**config.mk**
```make
export PLATFORM = asap7
export DESIGN_NAME = sahrdaya_lfsr
export DESIGN_NICKNAME = d
export VERILOG_FILES = /design/src/rtl/sahrdaya_lfsr.sv
export SDC_FILE = /design/constraint.sdc
export NUM_CORES = 1
export LEC_CHECK = 0
export BUFFER_PORTS_ARGS = -buffer_cell BUFx4_ASAP7_75t_R
export CAP_MARGIN = 30
export CELL_PAD_IN_SITES_DETAIL_PLACEMENT = 1
export CELL_PAD_IN_SITES_GLOBAL_PLACEMENT = 2
export CORE_MARGIN = 1
export CORE_UTILIZATION = 41
export CORNER = WC
export CTS_BUF_LIST = BUFx8_ASAP7_75t_R
export DETAILED_ROUTE_END_ITERATION = 7
export PLACE_DENSITY_LB_ADDON = 0.15
export SYNTH_ARGS = -nofsm -noshare
export SYNTH_HDL_FRONTEND = slang
export SYNTH_SLANG_ARGS = --single-unit
```
**constraint.sdc**
```tcl
# times in ps, capacitances in fF
create_clock -name clk -period 955 [get_ports clk]
set_input_delay 47.75 -clock clk [delete_from_list [all_inputs] [get_ports clk]]
set_output_delay 47.75 -clock clk [all_outputs]
set_load 1 [all_outputs]
```
**src/rtl/sahrdaya_lfsr.sv**
```systemverilog
// sahrdaya_lfsr: 16-bit maximal-length Fibonacci LFSR with byte-wise seed
// loading, a 16-bit step counter and a byte-select output mux.
// Taps x^16+x^14+x^13+x^11+1 give a period of 65535; the all-zero state is
// only reachable through a load and is replaced by SEED on the next step.
module sahrdaya_lfsr #(
  parameter logic [15:0] SEED = 16'h0001
) (
  input  logic       clk,
  input  logic       rst,
  input  logic       ena,
  input  logic [7:0] ui_in,
  output logic [7:0] uo_out,
  input  logic [7:0] uio_in,
  output logic [7:0] uio_out,
  output logic [7:0] uio_oe
);

  logic [15:0] state;
  logic [15:0] cnt;
  logic        fb;
  logic [15:0] next_state;

  logic        step_en;
  logic        load_en;
  logic        load_hi;
  logic [1:0]  out_sel;

  // ui_in[7:5] are reserved and intentionally ignored
  logic        unused_ui;

  assign step_en   = ui_in[0];
  assign load_en   = ui_in[1];
  assign load_hi   = ui_in[2];
  assign out_sel   = ui_in[4:3];
  assign unused_ui = &{1'b0, ui_in[7:5]};

  // Feedback and shifted next state
  always_comb begin
    fb         = state[15] ^ state[13] ^ state[12] ^ state[10];
    next_state = {state[14:0], fb};
  end

  // State and counter update: enable gates everything, load beats step
  always_ff @(posedge clk or posedge rst) begin
    if (rst) begin
      state <= SEED;
      cnt   <= 16'h0000;
    end else if (ena) begin
      if (load_en) begin
        if (load_hi) state[15:8] <= uio_in;
        else         state[7:0]  <= uio_in;
        cnt <= 16'h0000;
      end else if (step_en) begin
        if (state == 16'h0000) state <= SEED;
        else                   state <= next_state;
        cnt <= cnt + 16'h0001;
      end
    end
  end

  // Zero-latency byte mux onto the dedicated outputs
  always_comb begin
    uo_out = 8'h00;
    case (out_sel)
      2'b00:   uo_out = state[7:0];
      2'b01:   uo_out = state[15:8];
      2'b10:   uo_out = cnt[7:0];
      default: uo_out = cnt[15:8];
    endcase
  end

  // Bidirectional pins are permanently inputs
  assign uio_out = 8'h00;
  assign uio_oe  = 8'h00;

endmodule

```
**asap7_excerpts/config.mk**
```make
# From asap7/config.mk (excerpt)
# A value set with ?= is a default, which the design's own settings replace.
export DONT_USE_CELLS          = *x1p*_ASAP7* *xp*_ASAP7*
export DONT_USE_CELLS          += SDF* ICG*
export IO_PLACER_H             ?= M4
export IO_PLACER_V             ?= M5
export PLACE_DENSITY ?= 0.60
export MIN_ROUTING_LAYER       ?= M2
export MIN_CLK_ROUTING_LAYER   ?= M4
export MAX_ROUTING_LAYER       ?= M7
```
**asap7_excerpts/tech.lef**
```lef
# From asap7/lef/asap7_tech_1x_201209.lef (excerpt)
LAYER M1
  TYPE ROUTING ;
  DIRECTION VERTICAL ;
  PITCH 0.036 ;
  WIDTH 0.018 ;
END M1
LAYER M2
  TYPE ROUTING ;
  DIRECTION HORIZONTAL ;
  WIDTH 0.018 ;
  PITCH 0.045 0.036 ;
END M2
LAYER M3
  TYPE ROUTING ;
  DIRECTION VERTICAL ;
  PITCH 0.036 ;
  WIDTH 0.018 ;
END M3
LAYER M4
  TYPE ROUTING ;
  DIRECTION HORIZONTAL ;
  PITCH 0.048 ;
  WIDTH 0.024 ;
END M4
LAYER M5
  TYPE ROUTING ;
  DIRECTION VERTICAL ;
  PITCH 0.048 ;
  WIDTH 0.024 ;
END M5
LAYER M6
  TYPE ROUTING ;
  DIRECTION HORIZONTAL ;
  PITCH 0.064 ;
  WIDTH 0.032 ;
END M6
LAYER M7
  TYPE ROUTING ;
  DIRECTION VERTICAL ;
  PITCH 0.064 ;
  WIDTH 0.032 ;
  TYPE ROUTING ;
  DIRECTION VERTICAL ;
END M7
# From asap7/lef/asap7sc7p5t_28_R_1x_220121a.lef (excerpt)
SITE asap7sc7p5t
  CLASS CORE ;
  SIZE 0.054 BY 0.270 ;
END asap7sc7p5t
```
**asap7_excerpts/setRC.tcl**
```tcl
# From asap7/setRC.tcl (excerpt)
# Resistance in kohm and capacitance in fF, per um of wire. Final timing uses extracted values instead.
set_layer_rc -layer M2 -resistance 4.62311E-02 -capacitance 1.84542E-01
set_layer_rc -layer M3 -resistance 3.63251E-02 -capacitance 1.53955E-01
set_layer_rc -layer M4 -resistance 2.03083E-02 -capacitance 1.89434E-01
set_layer_rc -layer M5 -resistance 1.93005E-02 -capacitance 1.71593E-01
set_layer_rc -layer M6 -resistance 1.18619E-02 -capacitance 1.76146E-01
set_layer_rc -layer M7 -resistance 1.25311E-02 -capacitance 1.47030E-01
set_wire_rc -signal -resistance 3.23151E-02 -capacitance 1.73323E-01
set_wire_rc -clock -resistance 5.13971E-02 -capacitance 1.44549E-01
```
**asap7_excerpts/cells.lib**
```liberty
/* Excerpt of the cell library that the flow read, with its values unchanged. Cells: for some kinds
   of gate, the type with the most total area after synthesis of run 1. It also covers part of the
   worst setup path after layout of run 1. Some of that path's arcs have their delay table, with
   only the index points near the path's slews and loads. The other tables are samples, cut to their
   first index points. All files have the units and conditions of the first. Other cells, attributes
   and tables are omitted. */
/* asap7/lib/NLDM/asap7sc7p5t_AO_RVT_SS_nldm_211120.lib.gz */
library (asap7sc7p5t_AO_RVT_SS_nldm_211120) {
  delay_model : table_lookup;
  capacitive_load_unit (1,ff);
  leakage_power_unit : "1pW";
  time_unit : "1ps";
  voltage_unit : "1V";
  input_threshold_pct_fall : 50;
  input_threshold_pct_rise : 50;
  nom_temperature : 100;
  nom_voltage : 0.63;
  output_threshold_pct_fall : 50;
  output_threshold_pct_rise : 50;
  slew_lower_threshold_pct_fall : 10;
  slew_lower_threshold_pct_rise : 10;
  slew_upper_threshold_pct_fall : 90;
  slew_upper_threshold_pct_rise : 90;
  operating_conditions (PVT_0P63V_100C) {
    process : 1;
    temperature : 100;
    voltage : 0.63;
  }
  lu_table_template (delay_template_7x7_x1) {
    variable_1 : input_net_transition;
    variable_2 : total_output_net_capacitance;
  }
  cell (AOI21x1_ASAP7_75t_R) {
    area : 0.11664;
    leakage_power () {
      value : 1808.77;
    }
    pin (Y) {
      direction : output;
      function : "(!A1 * !B) + (!A2 * !B)";
      timing () {
        related_pin : "A2";
        timing_sense : negative_unate;
        timing_type : combinational;
        cell_rise (delay_template_7x7_x1) {
          index_1 ("10, 20, 40");
          index_2 ("0.36, 0.72, 1.44");
          values ( \
            "13.9075, 16.2542, 20.8773", \
            "16.424, 18.8221, 23.4439", \
            "19.9613, 22.8421, 28.1972" \
          );
        }
      }
    }
    pin (A1) {
      direction : input;
      capacitance : 1.02945;
      rise_capacitance : 1.02081;
      fall_capacitance : 1.02945;
    }
    pin (A2) {
      direction : input;
      capacitance : 0.885352;
      rise_capacitance : 0.885352;
      fall_capacitance : 0.883103;
    }
    pin (B) {
      direction : input;
      capacitance : 1.06635;
      rise_capacitance : 1.06635;
      fall_capacitance : 1.06424;
    }
  }
}
/* asap7/lib/NLDM/asap7sc7p5t_INVBUF_RVT_SS_nldm_220122.lib.gz */
library (asap7sc7p5t_INVBUF_RVT_SS_nldm_211120) {
  cell (BUFx2_ASAP7_75t_R) {
    area : 0.0729;
    leakage_power () {
      value : 1885.9;
    }
    pin (Y) {
      direction : output;
      function : "A";
    }
    pin (A) {
      direction : input;
      capacitance : 0.5065;
      rise_capacitance : 0.5065;
      fall_capacitance : 0.506375;
    }
  }
}
/* asap7/lib/NLDM/asap7sc7p5t_OA_RVT_SS_nldm_211120.lib.gz */
library (asap7sc7p5t_OA_RVT_SS_nldm_211120) {
  power_lut_template (power_template_7x7_x1) {
    variable_1 : input_transition_time;
    variable_2 : total_output_net_capacitance;
  }
  cell (OA211x2_ASAP7_75t_R) {
    area : 0.11664;
    leakage_power () {
      value : 2244.72;
    }
    pin (Y) {
      direction : output;
      function : "(A1 * B * C) + (A2 * B * C)";
      internal_power () {
        related_pin : "C";
        when : "(!A1 * A2 * B)";
        rise_power (power_template_7x7_x1) {
          index_1 ("5, 10, 20");
          index_2 ("1.44, 2.88, 5.76");
          values ( \
            "0.144204, 0.147983, 0.153356", \
            "0.143526, 0.147316, 0.152739", \
            "0.142332, 0.146423, 0.15177" \
          );
        }
      }
    }
    pin (A1) {
      direction : input;
      capacitance : 0.452518;
      rise_capacitance : 0.450054;
      fall_capacitance : 0.452518;
    }
    pin (A2) {
      direction : input;
      capacitance : 0.481403;
      rise_capacitance : 0.481403;
      fall_capacitance : 0.480953;
    }
    pin (B) {
      direction : input;
      capacitance : 0.364942;
      rise_capacitance : 0.364942;
      fall_capacitance : 0.359935;
    }
    pin (C) {
      direction : input;
      capacitance : 0.375156;
      rise_capacitance : 0.375156;
      fall_capacitance : 0.368269;
    }
  }
}
/* asap7/lib/NLDM/asap7sc7p5t_SEQ_RVT_SS_nldm_220123.lib */
library (asap7sc7p5t_SEQ_RVT_SS_nldm_220123) {
  lu_table_template (delay_template_7x7) {
    variable_1 : input_net_transition;
    variable_2 : total_output_net_capacitance;
  }
  power_lut_template (passive_power_template_7x1) {
    variable_1 : input_transition_time;
  }
  cell (DFFASRHQNx1_ASAP7_75t_R) {
    area : 0.37908;
    leakage_power () {
      value : 4004.39;
    }
    pin (QN) {
      direction : output;
      function : "IQN";
      timing () {
        related_pin : "CLK";
        timing_sense : non_unate;
        timing_type : rising_edge;
        cell_fall (delay_template_7x7) {
          index_1 ("10, 20, 40");
          index_2 ("2.88, 5.76");
          values ( \
            "105.75, 126.286", \
            "109.433, 129.978", \
            "116.347, 136.878" \
          );
        }
      }
    }
    pin (CLK) {
      direction : input;
      capacitance : 0.433982;
      rise_capacitance : 0.433982;
      fall_capacitance : 0.433396;
      internal_power () {
        when : "(!D * !RESETN * !SETN * !QN)";
        rise_power (passive_power_template_7x1) {
          index_1 ("5, 10");
          values ( \
            "0.212268, 0.210696" \
          );
        }
      }
    }
    pin (D) {
      direction : input;
      capacitance : 0.527811;
      rise_capacitance : 0.527811;
      fall_capacitance : 0.521693;
    }
    pin (RESETN) {
      direction : input;
      capacitance : 0.704025;
      rise_capacitance : 0.704025;
      fall_capacitance : 0.701066;
    }
    pin (SETN) {
      direction : input;
      capacitance : 1.02641;
      rise_capacitance : 1.02641;
      fall_capacitance : 1.0259;
    }
    ff (IQN,IQNN) {
      clear : "!SETN";
      clocked_on : "CLK";
      next_state : "!D";
      preset : "!RESETN";
    }
  }
}
/* asap7/lib/NLDM/asap7sc7p5t_SIMPLE_RVT_SS_nldm_211120.lib.gz */
library (asap7sc7p5t_SIMPLE_RVT_SS_nldm_211120) {
  lu_table_template (delay_template_7x7_x1) {
    variable_1 : input_net_transition;
    variable_2 : total_output_net_capacitance;
  }
  cell (OR3x1_ASAP7_75t_R) {
    area : 0.08748;
    pin (Y) {
      direction : output;
      function : "(A) + (B) + (C)";
      timing () {
        related_pin : "B";
        timing_sense : positive_unate;
        timing_type : combinational;
        cell_fall (delay_template_7x7_x1) {
          index_1 ("20, 40, 80, 160");
          index_2 ("1.44, 2.88, 5.76, 11.52, 23.04");
          values ( \
            "51.1394, 60.1678, 75.676, 104.29, 160.214", \
            "55.5064, 64.4964, 80.0209, 108.62, 164.55", \
            "63.2275, 72.5394, 88.192, 116.881, 172.776", \
            "74.3146, 83.9435, 100.062, 129.31, 185.488" \
          );
        }
      }
    }
    pin (A) {
      direction : input;
      capacitance : 0.549179;
      rise_capacitance : 0.549179;
      fall_capacitance : 0.548439;
    }
    pin (B) {
      direction : input;
      capacitance : 0.510903;
      rise_capacitance : 0.504309;
      fall_capacitance : 0.510903;
    }
    pin (C) {
      direction : input;
      capacitance : 0.511424;
      rise_capacitance : 0.50249;
      fall_capacitance : 0.511424;
    }
  }
  cell (OR4x1_ASAP7_75t_R) {
    area : 0.10206;
    pin (Y) {
      direction : output;
      function : "(A) + (B) + (C) + (D)";
      timing () {
        related_pin : "A";
        timing_sense : positive_unate;
        timing_type : combinational;
        cell_fall (delay_template_7x7_x1) {
          index_1 ("40, 80, 160, 320");
          index_2 ("2.88, 5.76");
          values ( \
            "73.6193, 90.342", \
            "83.9587, 100.724", \
            "98.5347, 115.88", \
            "120.295, 138.114" \
          );
        }
      }
    }
    pin (A) {
      direction : input;
      capacitance : 0.553988;
      rise_capacitance : 0.553988;
      fall_capacitance : 0.55117;
    }
    pin (B) {
      direction : input;
      capacitance : 0.50988;
      rise_capacitance : 0.503481;
      fall_capacitance : 0.50988;
    }
    pin (C) {
      direction : input;
      capacitance : 0.505853;
      rise_capacitance : 0.497947;
      fall_capacitance : 0.505853;
    }
    pin (D) {
      direction : input;
      capacitance : 0.524946;
      rise_capacitance : 0.515291;
      fall_capacitance : 0.524946;
    }
  }
}
```
-- Cells and area after synthesis of run 1, for the excerpt's cell types
- cells by type (cell ; count ; area of all instances (um2)):
    DFFASRHQNx1 ; 32 ; 12.131
    OA211x2 ; 27 ; 3.149
    BUFx2 ; 29 ; 2.114
    AOI21x1 ; 18 ; 2.100
    OR3x1 ; 8 ; 0.700
    OR4x1 ; 4 ; 0.408
    types not in the excerpt (24) ; 119 ; 10.818
    all cells ; 237 ; 31.420

-- Slew, load and delay along the final worst setup path of run 1
With extracted wires. A load is pins plus wire; the timer also models wire resistance, so a delay can differ from the table's value at that load.
- path kind: flip-flop to flip-flop
- launch clock arrival: 67.0 ps
- arc by arc (cell ; timing arc ; edge in and out ; input wire delay (ps) ; input transition (ps) ; load (fF) ; cell delay (ps)):
    DFFASRHQNx1 ; CLK -> QN ; rise -> fall ; 0.0 ; 21.4 ; 5.52 ; 128.4
    OR4x1 ; A -> Y ; fall -> fall ; 0.4 ; 87.0 ; 3.33 ; 87.6
    OR3x1 ; B -> Y ; fall -> fall ; 0.7 ; 51.2 ; 13.63 ; 119.3
    OR3x1 ; B -> Y ; fall -> fall ; 3.9 ; 155.5 ; 1.56 ; 74.5
    AOI21x1 ; A2 -> Y ; fall -> rise ; 0.1 ; 30.8 ; 0.57 ; 19.8
- data arrival time: 501.7 ps
- data required time: 991.1 ps
- setup slack: 489.4 ps

==> results.ini, run 1 <==
[outcome]
status = finished clean

[run]
maxCapViolCount = 0

[floorplan]
fp.dieW_um = 10.8
die_area_um2 = 116
ios = 43
die_h_um = 10.8
rows = 32
core-area_um2 = 75.1
initial_core_util_pct = 41.8

[finish]
syn2layout_area_growth_pct = 13.0
num_antenna_cells = 0
layout.nets = 296
layout-drive-gt1-share_pct = 25.5

[cts]
insertion_delay_ps = 68
clk_pin_slew_ps = 22
postCtsSetupRepairBufs = 0
cts_tree = done
postCtsResizedCells = 0
clock_path_buffers = 2
clockRootBuffer = BUFx8
cts_made_buffers = 5
holdBufCountCts = 0
clock_sinks = 32
h-tree-depth = 2

[global_route]
grt_overflow = 0
grt_max_degree = 34
grt_pass1_vias = 2057
grt_first_pass_wirelength_um = 1010
grt_use_total_pct = 7.04

[pwr]
total_power_w = 0.0000869
power_switching_w = 0.0000294
p_sw_share_pct = 33.9
ir_worst_vdd_mv = 0.583
intPower_w = 0.0000572
seq_power_share_pct = 41.4
p_comb_share_pct = 27.4
p_leak_nw = 326
clkPwrFrac_pct = 31.2
power_per_cell_area_mw_per_mm2 = 2450

[synth]
yosysTopAreaCell = DFFASRHQNx1
yosysTopAreaCellShare_pct = 38.6
postSynth.asyncResetShare_pct = 100
synth_area_per_cell_um2 = 0.133
ys.flop_type = DFFASRHQNx1
synth_area_leaders = DFFASRHQNx1 39%, OA211x2 10%, BUFx2 6.7%
ys_top_cells_by_count = 32 x DFFASRHQNx1, 29 x BUFx2, 27 x OA211x2, 22 x INVx1, 22 x NAND2x1
synth_area_um2 = 31.4
synth-adder-area-share_pct = 0
ys_types = 30
synth_xor_area_share_pct = 2.09
synth-simple-area-share_pct = 17.7
synth-compound-area-share_pct = 27.9
ys_ff_latch = 32
synth_comb_area_leader = compound AO/OA/AOI/OAI gates
ys_seq_area_share_pct = 38.6
yosysWarnings = 1
yosysMostFrequentCell = DFFASRHQNx1
syn_inst = 237

[worst_setup_path]
cp-start-kind = flop
critPathArrivalTime_ps = 502
worstPathCellList = OR4x1, OR3x1, OR3x1, AOI21x1
critical_path_class = flop to flop
crit_path_max_incr_delay_ps = 128
rrSetupSlack_ps = 489
cp_num_buf_inv = 0
cp_common_cell = OR3x1
r2r-start = cnt[0]
path_delay_family = simple AND/OR/NAND/NOR gates
r2r-end = cnt[13]
cp_max_fo = 15
critPathSlowestCell = DFFASRHQNx1
cp.required_ps = 991
rr_worst_depth = 4
crit_path_end_kind = flop

[routing]
ant_nets = 0
via_per_inst = 6.48
dr.first_iter.drc_count = 97
wirelength_um = 631
num_vias = 2215
detail_route.wl_per_cell_um = 1.85
post-route-drc-count = 0
firstDrtPassIters = 4

[place]
hpwl_um = 474
numPortBuffers = 23
gp_congestion = 0.531

[timing]
tightest_slew_ps = 228
setup-violations-final = 0
fin_worst_skew_ps = 3.31
setup_tns_ps = 0
maxSlewHeadroom_pct = 28.6
min_period_ps = 466
rsz0062_at_grt = false
period_share_pct = 48.8
slew_viol_final = 0
max_freq_mhz = 2150
hold_viol_final = 0

[hold_path]
hold_class = input pin to asynchronous set/reset pin

-- sequential cells by signal, summed over array words and instances, names as in the netlist --
register	count
cnt	16
state	16
-- area by class of cell --
type	instances	area [um^2]
Clock buffer	5	0.875
Clock inverter	3	0.219
Fill cell	520	39.6
Inverter	22	0.977
Multi-Input combinational cell	145	15.0
Sequential cell	32	12.1
Tap cell	64	1.87
Tie cell	48	2.10
Timing Repair Buffer	23	2.35
-- worst reg2reg max path: stages, from the launching register on --
cell         delay (ps)
DFFASRHQNx1         128
OR4x1                88
OR3x1               120
OR3x1                78
AOI21x1              20
-- power by group through the flow --
| stage | sequential (W) | clock, W | combinational (W) |
|---|---|---|---|
| 2_1_floorplan | 0.0000348 | 0 | 0.0000214 |
| 6_report | 0.0000360 | 0.0000271 | 0.0000238 |
| 4_1_cts | 0.0000362 | 0.0000276 | 0.0000240 |
| 3_5_place_dp | 0.0000367 | 0 | 0.0000239 |
| 5_1_grt | 0.0000366 | 0.0000286 | 0.0000252 |
| 3_3_place_gp | 0.0000366 | 0 | 0.0000237 |
-- cell usage in the layout, fill, tap and decap left out, drive strengths merged, types with 16 or more instances in the layout --
cell type	count
BUF	28
TIELO	16
NAND2	22
OA211	27
AO21	21
TIEHI	32
INV	25
AOI21	18
DFFASRHQN	32
-- cell families (layout without fill, tap and decap cells) --
logic type             count (synthesis)  in the layout
AO/OA/AOI/OAI                         80             80
AND/OR/NAND/NOR                       61             61
buffers and inverters                 58             53
flip-flops                            32             32
XOR/XNOR                               4              4
other                                  2             48
-- layer usage --
layer  vias to the layer above  GRT usage (%)  routed length [um]
M1                         829              -                   -
M2                        1261           16.0                 246
M3                          94           13.9                 311
M4                          31           1.97                  46
M5                           0           2.72                  27
M6                           0              0                   0
M7                           -              0                   0
-- how the worst max path moves through the flow --
stage / start / to / slack, ps / cells past startpoint
finish: cnt[0] / cnt[13] / 489 / 4
global route: cnt[0] / cnt[13] / 474 / 4
CTS: cnt[0] / cnt[13] / 490 / 4
detailed placement: ui_in[1] / cnt[12] / 461 / 5
global placement: ui_in[1] / cnt[12] / 463 / 5
floorplan: cnt[0] / cnt[15] / 559 / 7
-- metrics by stage --
step,hold WS [ps],instance area (um^2),instances,setup WS [ps],utilization (%)
3_5_place_dp,96.7,34.4,334,461,45.8
2_1_floorplan,77.5,33.4,283,559,-
4_1_cts,51.0,35.5,342,490,47.3
3_3_place_gp,97.0,34.4,334,463,45.8
6_report,50.4,35.5,342,489,47.3
5_1_grt,52.4,35.5,342,474,47.3
Note: power is estimated with default switching activity, not from simulation.
==> run 2, diff against run 1 <==
--- a/config.mk
+++ b/config.mk
@@ -5,12 +5,13 @@
 export SDC_FILE = /design/constraint.sdc
 export NUM_CORES = 1
 export LEC_CHECK = 0
+export ABC_AREA = 1
 export BUFFER_PORTS_ARGS = -buffer_cell BUFx4_ASAP7_75t_R
 export CAP_MARGIN = 30
 export CELL_PAD_IN_SITES_DETAIL_PLACEMENT = 1
 export CELL_PAD_IN_SITES_GLOBAL_PLACEMENT = 2
 export CORE_MARGIN = 1
-export CORE_UTILIZATION = 41
+export CORE_UTILIZATION = 37
 export CORNER = WC
 export CTS_BUF_LIST = BUFx8_ASAP7_75t_R
 export DETAILED_ROUTE_END_ITERATION = 7
==> constraint.sdc (replaced) <==
# times in ps, capacitances in fF
create_clock -name clk -period 450 [get_ports clk]
set_input_delay 22.5 -clock clk [delete_from_list [all_inputs] [get_ports clk]]
set_output_delay 22.5 -clock clk [all_outputs]
set_load 1 [all_outputs]
==> results.ini, run 2 <==
[outcome]
status = finished clean

[synth]
synth_area_per_cell_um2 = 0.126
ys_seq_area_share_pct = 37.3
yosysWarnings = 1
ys.flop_type = DFFASRHQNx1
yosysMostFrequentCell = NOR2x1
postSynth.asyncResetShare_pct = 100
yosysTopAreaCell = DFFASRHQNx1
ys_types = 28
ys_ff_latch = 32
syn_inst = 257
ys_top_cells_by_count = 37 x NOR2x1, 32 x DFFASRHQNx1, 32 x INVx1, 26 x AO21x1
yosysTopAreaCellShare_pct = 37.3
synth_area_um2 = 32.5
synth_area_leaders = DFFASRHQNx1 37%, NOR2x1 10%, AO21x1 7.0%

[cts]
clockRootBuffer = BUFx8
postCtsResizedCells = 0
cts_tree = done
h-tree-depth = 2
clk_pin_slew_ps = 22
holdBufCountCts = 0
clock_sinks = 32
postCtsSetupRepairBufs = 0
clock_path_buffers = 2
insertion_delay_ps = 66
cts_made_buffers = 5

[pwr]
seq_power_share_pct = 36.1
p_comb_share_pct = 29.8
clkPwrFrac_pct = 34.2
power_per_cell_area_mw_per_mm2 = 4640
p_leak_nw = 362
power_switching_w = 0.0000576
intPower_w = 0.000119
ir_worst_vdd_mv = 1.47
p_sw_share_pct = 32.5

[routing]
wirelength_um = 674
dr.first_iter.drc_count = 48
num_vias = 2226
via_per_inst = 5.84
wl_m2_um = 280
wl_m3_um = 333
detail_route.wl_per_cell_um = 1.77
dr_wl_m4_um = 38
post-route-drc-count = 0
firstDrtPassIters = 3
ant_nets = 0

[worst_setup_path]
crit_start = cnt[0]
critPathArrivalTime_ps = 410
cp.required_ps = 488
cp-start-kind = flop
cp_max_fo = 12
r2r-start = cnt[0]
worstSetupEndpoint = cnt[14]
rr_worst_depth = 6
critical_path_class = flop to flop
rrSetupSlack_ps = 78
crit_path_end_kind = flop
r2r-end = cnt[14]

[place]
pre_cts_slack_ps = 74.0
hpwl_um = 532
dpl-instance-area_um2 = 37.0
gp_congestion = 0.509
numPortBuffers = 23

[timing]
setup_tns_ps = 0
setup-violations-final = 0
min_period_ps = 372
tightest_slew_ps = 235
period_share_pct = 82.8
maxSlewHeadroom_pct = 26.7
slew_viol_final = 0
hold_viol_final = 0
rsz0062_at_grt = false
fin_ws_ps = 77.6
max_freq_mhz = 2690
fin_worst_skew_ps = 2.57

[finish]
final_common_cell = NOR2x1
layout.nets = 331
reg_top3 = cnt (16), state (16)
regArea_um2 = 12.1
final_design_area_no_fill_um2 = 38.2
num_antenna_cells = 0
nFillCells = 617
syn2layout_area_growth_pct = 17.5
multi_input_area_um2 = 16.6
layout-drive-gt1-share_pct = 23.0
final_cell_mix = 37 x NOR2x1, 32 x DFFASRHQNx1, 32 x TIEHIx1, 31 x INVx1, 26 x AO21x1

[global_route]
grt_first_pass_wirelength_um = 1090
grt_max_degree = 26
grt_overflow = 0
grt_use_total_pct = 6.77
grt_pass1_vias = 2271

[floorplan]
fp.dieW_um = 11.4
die_h_um = 11.4
die_area_um2 = 129
rows = 34
ios = 43
initial_core_util_pct = 37.9
core-area_um2 = 85.8

[run]
maxCapViolCount = 0

[hold_path]
hold_class = input pin to flop

==> run 2: cell count changes in the layout (fill, tap and decap cells not counted), sizes merged, moves of 4 or more <==
cell   previous run  this run
NOR2              9        38
OA211            27         1
OA21              2        21
AOI21            18         7
INV              25        36
AO221             0         8
OR3               8         2
AND2              1         6
AO21             21        26
BUF              28        33
OAI21             9        14
OR4               5         0
NAND3             0         4
==> run 2: kinds of logic after synthesis <==
kind of cell / Yosys count / share of synthesized area (%)
and+or+nand+nor: 84 / 24.5
buffers and inverters: 59 / 11.3
xor gates and xnor gates: 3 / 1.48
DFF: 32 / 37.3
other: 2 / 0.269
AOI/OAI and AO/OA: 77 / 25.1
==> run 2: per-layer routing <==
metal | vias up | part of all wire, % | GRT usage (%)
M7 | - | 0 | 0
M6 | 0 | 0 | 0
M5 | 0 | 3.3 | 1.62
M4 | 30 | 5.6 | 2.01
M3 | 72 | 49 | 13.6
M2 | 1238 | 42 | 15.7
M1 | 886 | - | -
==> run 2: metrics by stage <==
stage	instances	total power (W)	hold slack, ps	util, %
2_1_floorplan	303	0.000107	33.2	-
3_3_place_gp	373	0.000118	75.4	43.1
3_5_place_dp	373	0.000118	76.1	43.1
4_1_cts	381	0.000179	2.42	44.5
5_1_grt	381	0.000184	2.70	44.5
6_report	381	0.000177	2.70	44.5
==> run 2: worst min-delay path by stage <==
stage                     startpoint  endpoint  cells after the start
final                      uio_in[0]  state[0]                      3
after global routing       uio_in[0]  state[0]                      3
after CTS                  uio_in[0]  state[0]                      3
after detailed placement   uio_in[0]  state[0]                      3
after global placement     uio_in[0]  state[0]                      3
after floorplan            uio_in[0]  state[0]                      2
==> run 2: worst max-delay path: stages, from the launching register on <==
cell and delay (ps):
DFFASRHQNx1 97, NOR2x1 38, NAND3x1 41, NOR2x2 45, NAND2x2 64, NOR3x1 36
NOR2x1 20
==> run 2: power by group through the flow <==
stage | combinational, W | sequential (W) | clock [W]
floorplan | 0.0000440 | 0.0000633 | 0
global placement | 0.0000526 | 0.0000650 | 0
detailed placement | 0.0000528 | 0.0000651 | 0
CTS | 0.0000530 | 0.0000641 | 0.0000616
global route | 0.0000558 | 0.0000647 | 0.0000636
finish | 0.0000527 | 0.0000639 | 0.0000605
==> run 2: layout make-up <==
type / count / share of cell area (%)
tie cells: 48 / 5.50
repair buffers: 27 / 6.95
multi-input cells: 164 / 43.5
clock inverters: 2 / 0.306
flip-flops and latches: 32 / 31.8
clock buffers: 6 / 2.75
inverters: 34 / 4.05
well taps: 68 / 5.19
==> run 3, diff against run 2 <==
==> constraint.sdc (replaced) <==
# times in ps, capacitances in fF
create_clock -name clk -period 390 [get_ports clk]
set_input_delay 19.5 -clock clk [delete_from_list [all_inputs] [get_ports clk]]
set_output_delay 19.5 -clock clk [all_outputs]
set_load 1 [all_outputs]
==> results.ini, run 3 (synthesized netlist as in run 2, its figures left out) <==
[outcome]
status = finished clean

[place]
hpwl_um = 532
gp_congestion = 0.517
numPortBuffers = 23
pre_cts_slack_ps = 14.8
dpl-instance-area_um2 = 37.3

[floorplan]
rows = 34
initial_core_util_pct = 37.9
fp.dieW_um = 11.4
core-area_um2 = 85.8
die_h_um = 11.4
die_area_um2 = 129
ios = 43

[pwr]
p_sw_share_pct = 32.3
total_power_w = 0.000193
clkPwrFrac_pct = 30.1
seq_power_share_pct = 38.3
power_per_cell_area_mw_per_mm2 = 5000
intPower_w = 0.000130
p_comb_share_pct = 31.6
ir_worst_vdd_mv = 1.54
p_leak_nw = 372
power_switching_w = 0.0000623

[routing]
top_layer_used = M5
detail_route.wl_per_cell_um = 1.73
ant_nets = 0
num_vias = 2251
wl_m2_um = 268
firstDrtPassIters = 2
dr_wl_m4_um = 43
via_per_inst = 5.83
wirelength_um = 669
post-route-drc-count = 0
dr.first_iter.drc_count = 36
wl_m3_um = 328

[global_route]
grt_overflow = 0
grt_max_degree = 25
grt_pass1_vias = 2274
grt_use_total_pct = 6.76
grt_first_pass_wirelength_um = 1080

[timing]
min_period_ps = 375
setup_tns_ps = 0
holdWs_ps = 1.53
slew_viol_final = 0
max_freq_mhz = 2670
period_share_pct = 96.1
hold_viol_final = 0
rsz0062_at_grt = false
setup-violations-final = 0
fin_ws_ps = 15.3
maxSlewHeadroom_pct = 24.3
tightest_slew_ps = 242
fin_worst_skew_ps = 2.18

[worst_setup_path]
crit_path_max_incr_delay_ps = 97
cp.required_ps = 426
path_delay_family = simple AND/OR/NAND/NOR gates
critPathArrivalTime_ps = 411
critical_path_class = flop to flop
crit_start = cnt[0]
cp_common_cell = NOR2x1
cp_max_fo = 9
cp_num_buf_inv = 1
r2r-start = cnt[0]
worstPathCellList = NOR2x1, NAND3x1, NOR2x2, NAND2x2, BUFx6f, OAI21x1, NOR2x1
crit_path_end_kind = flop
critPathSlowestCell = DFFASRHQNx1
cp-start-kind = flop

[cts]
cts_made_buffers = 5
h-tree-depth = 2
clockRootBuffer = BUFx8
clock_sinks = 32
clk_pin_slew_ps = 19
postCtsResizedCells = 0
clock_path_buffers = 2
cts_tree = done
insertion_delay_ps = 65

[finish]
layout.nets = 339
final_cell_mix = 37 x NOR2x1, 32 x DFFASRHQNx1, 32 x TIEHIx1, 31 x INVx1, 26 x AO21x1
final_design_area_no_fill_um2 = 38.5
reg_top3 = cnt (16), state (16)
final_common_cell = NOR2x1
num_antenna_cells = 0
syn2layout_area_growth_pct = 18.7
layout-drive-gt1-share_pct = 24.2
nFillCells = 575

[hold_path]
hold_start = uio_in[0]
hold_class = input pin to flop

[run]
maxCapViolCount = 0

-- run 3: changes by cell type in the layout (fill, tap and decap cells not counted) --
cell / before / now
BUFx2: 3 / 9
INVx2: 4 / 2
BUFx3: 1 / 2
BUFx6f: 0 / 1
BUFx8: 6 / 5
-- run 3: final cells by class --
cell class / instances / area (um^2) / area share, %
multi-input combinational: 164 / 16.6 / 43.0
sequential: 32 / 12.1 / 31.5
timing repair buffer: 35 / 3.32 / 8.62
tie: 48 / 2.10 / 5.45
tap: 68 / 1.98 / 5.14
inverter: 34 / 1.55 / 4.01
clock buffer: 5 / 0.875 / 2.27
-- run 3: worst paths after layout --
kind,slack (ps),cells past startpoint,to
setup reg to reg,15,7,cnt[11]
hold / removal,2,3,state[0]
hold reg to reg,84,1,cnt[3]
setup / recovery,15,7,cnt[11]
max in group asynchronous,261,4,cnt[0]
min in group asynchronous,16,3,state[7]
-- run 3: repair_timing --
item | CTS | global route
setup endpoints to repair | 0 | 1
setup buffers | 0 | 3
hold buffers | 1 | 0
endpoints found under the hold margin | 15 | 0
-- run 3: tightest hold or removal path: cells and delay by family --
family                 cells  cell delay, ps
buffers and inverters      1              35
AOI/OAI and AO/OA          2              34
-- run 3: power by group through the flow --
stage,Clock [W],Combinational (W),Sequential (W)
floorplan,0,0.0000508,0.0000730
global placement,0,0.0000609,0.0000750
detailed placement,0,0.0000610,0.0000752
CTS,0.0000592,0.0000614,0.0000741
global route,0.0000615,0.0000648,0.0000748
finish,0.0000581,0.0000609,0.0000739
-- run 3: per-stage QoR --
step / util, % / instances
2_1_floorplan: - / 303
3_3_place_gp: 43.5 / 377
3_5_place_dp: 43.5 / 377
4_1_cts: 44.6 / 383
5_1_grt: 45.0 / 386
6_report: 45.0 / 386
-- run 3: layer usage --
| layer | vias up | global-route usage, % |
|---|---|---|
| M7 | - | 0 |
| M6 | 0 | 0 |
| M5 | 0 | 1.99 |
| M4 | 30 | 2.04 |
| M3 | 81 | 13.6 |
| M2 | 1241 | 15.3 |
| M1 | 899 | - |
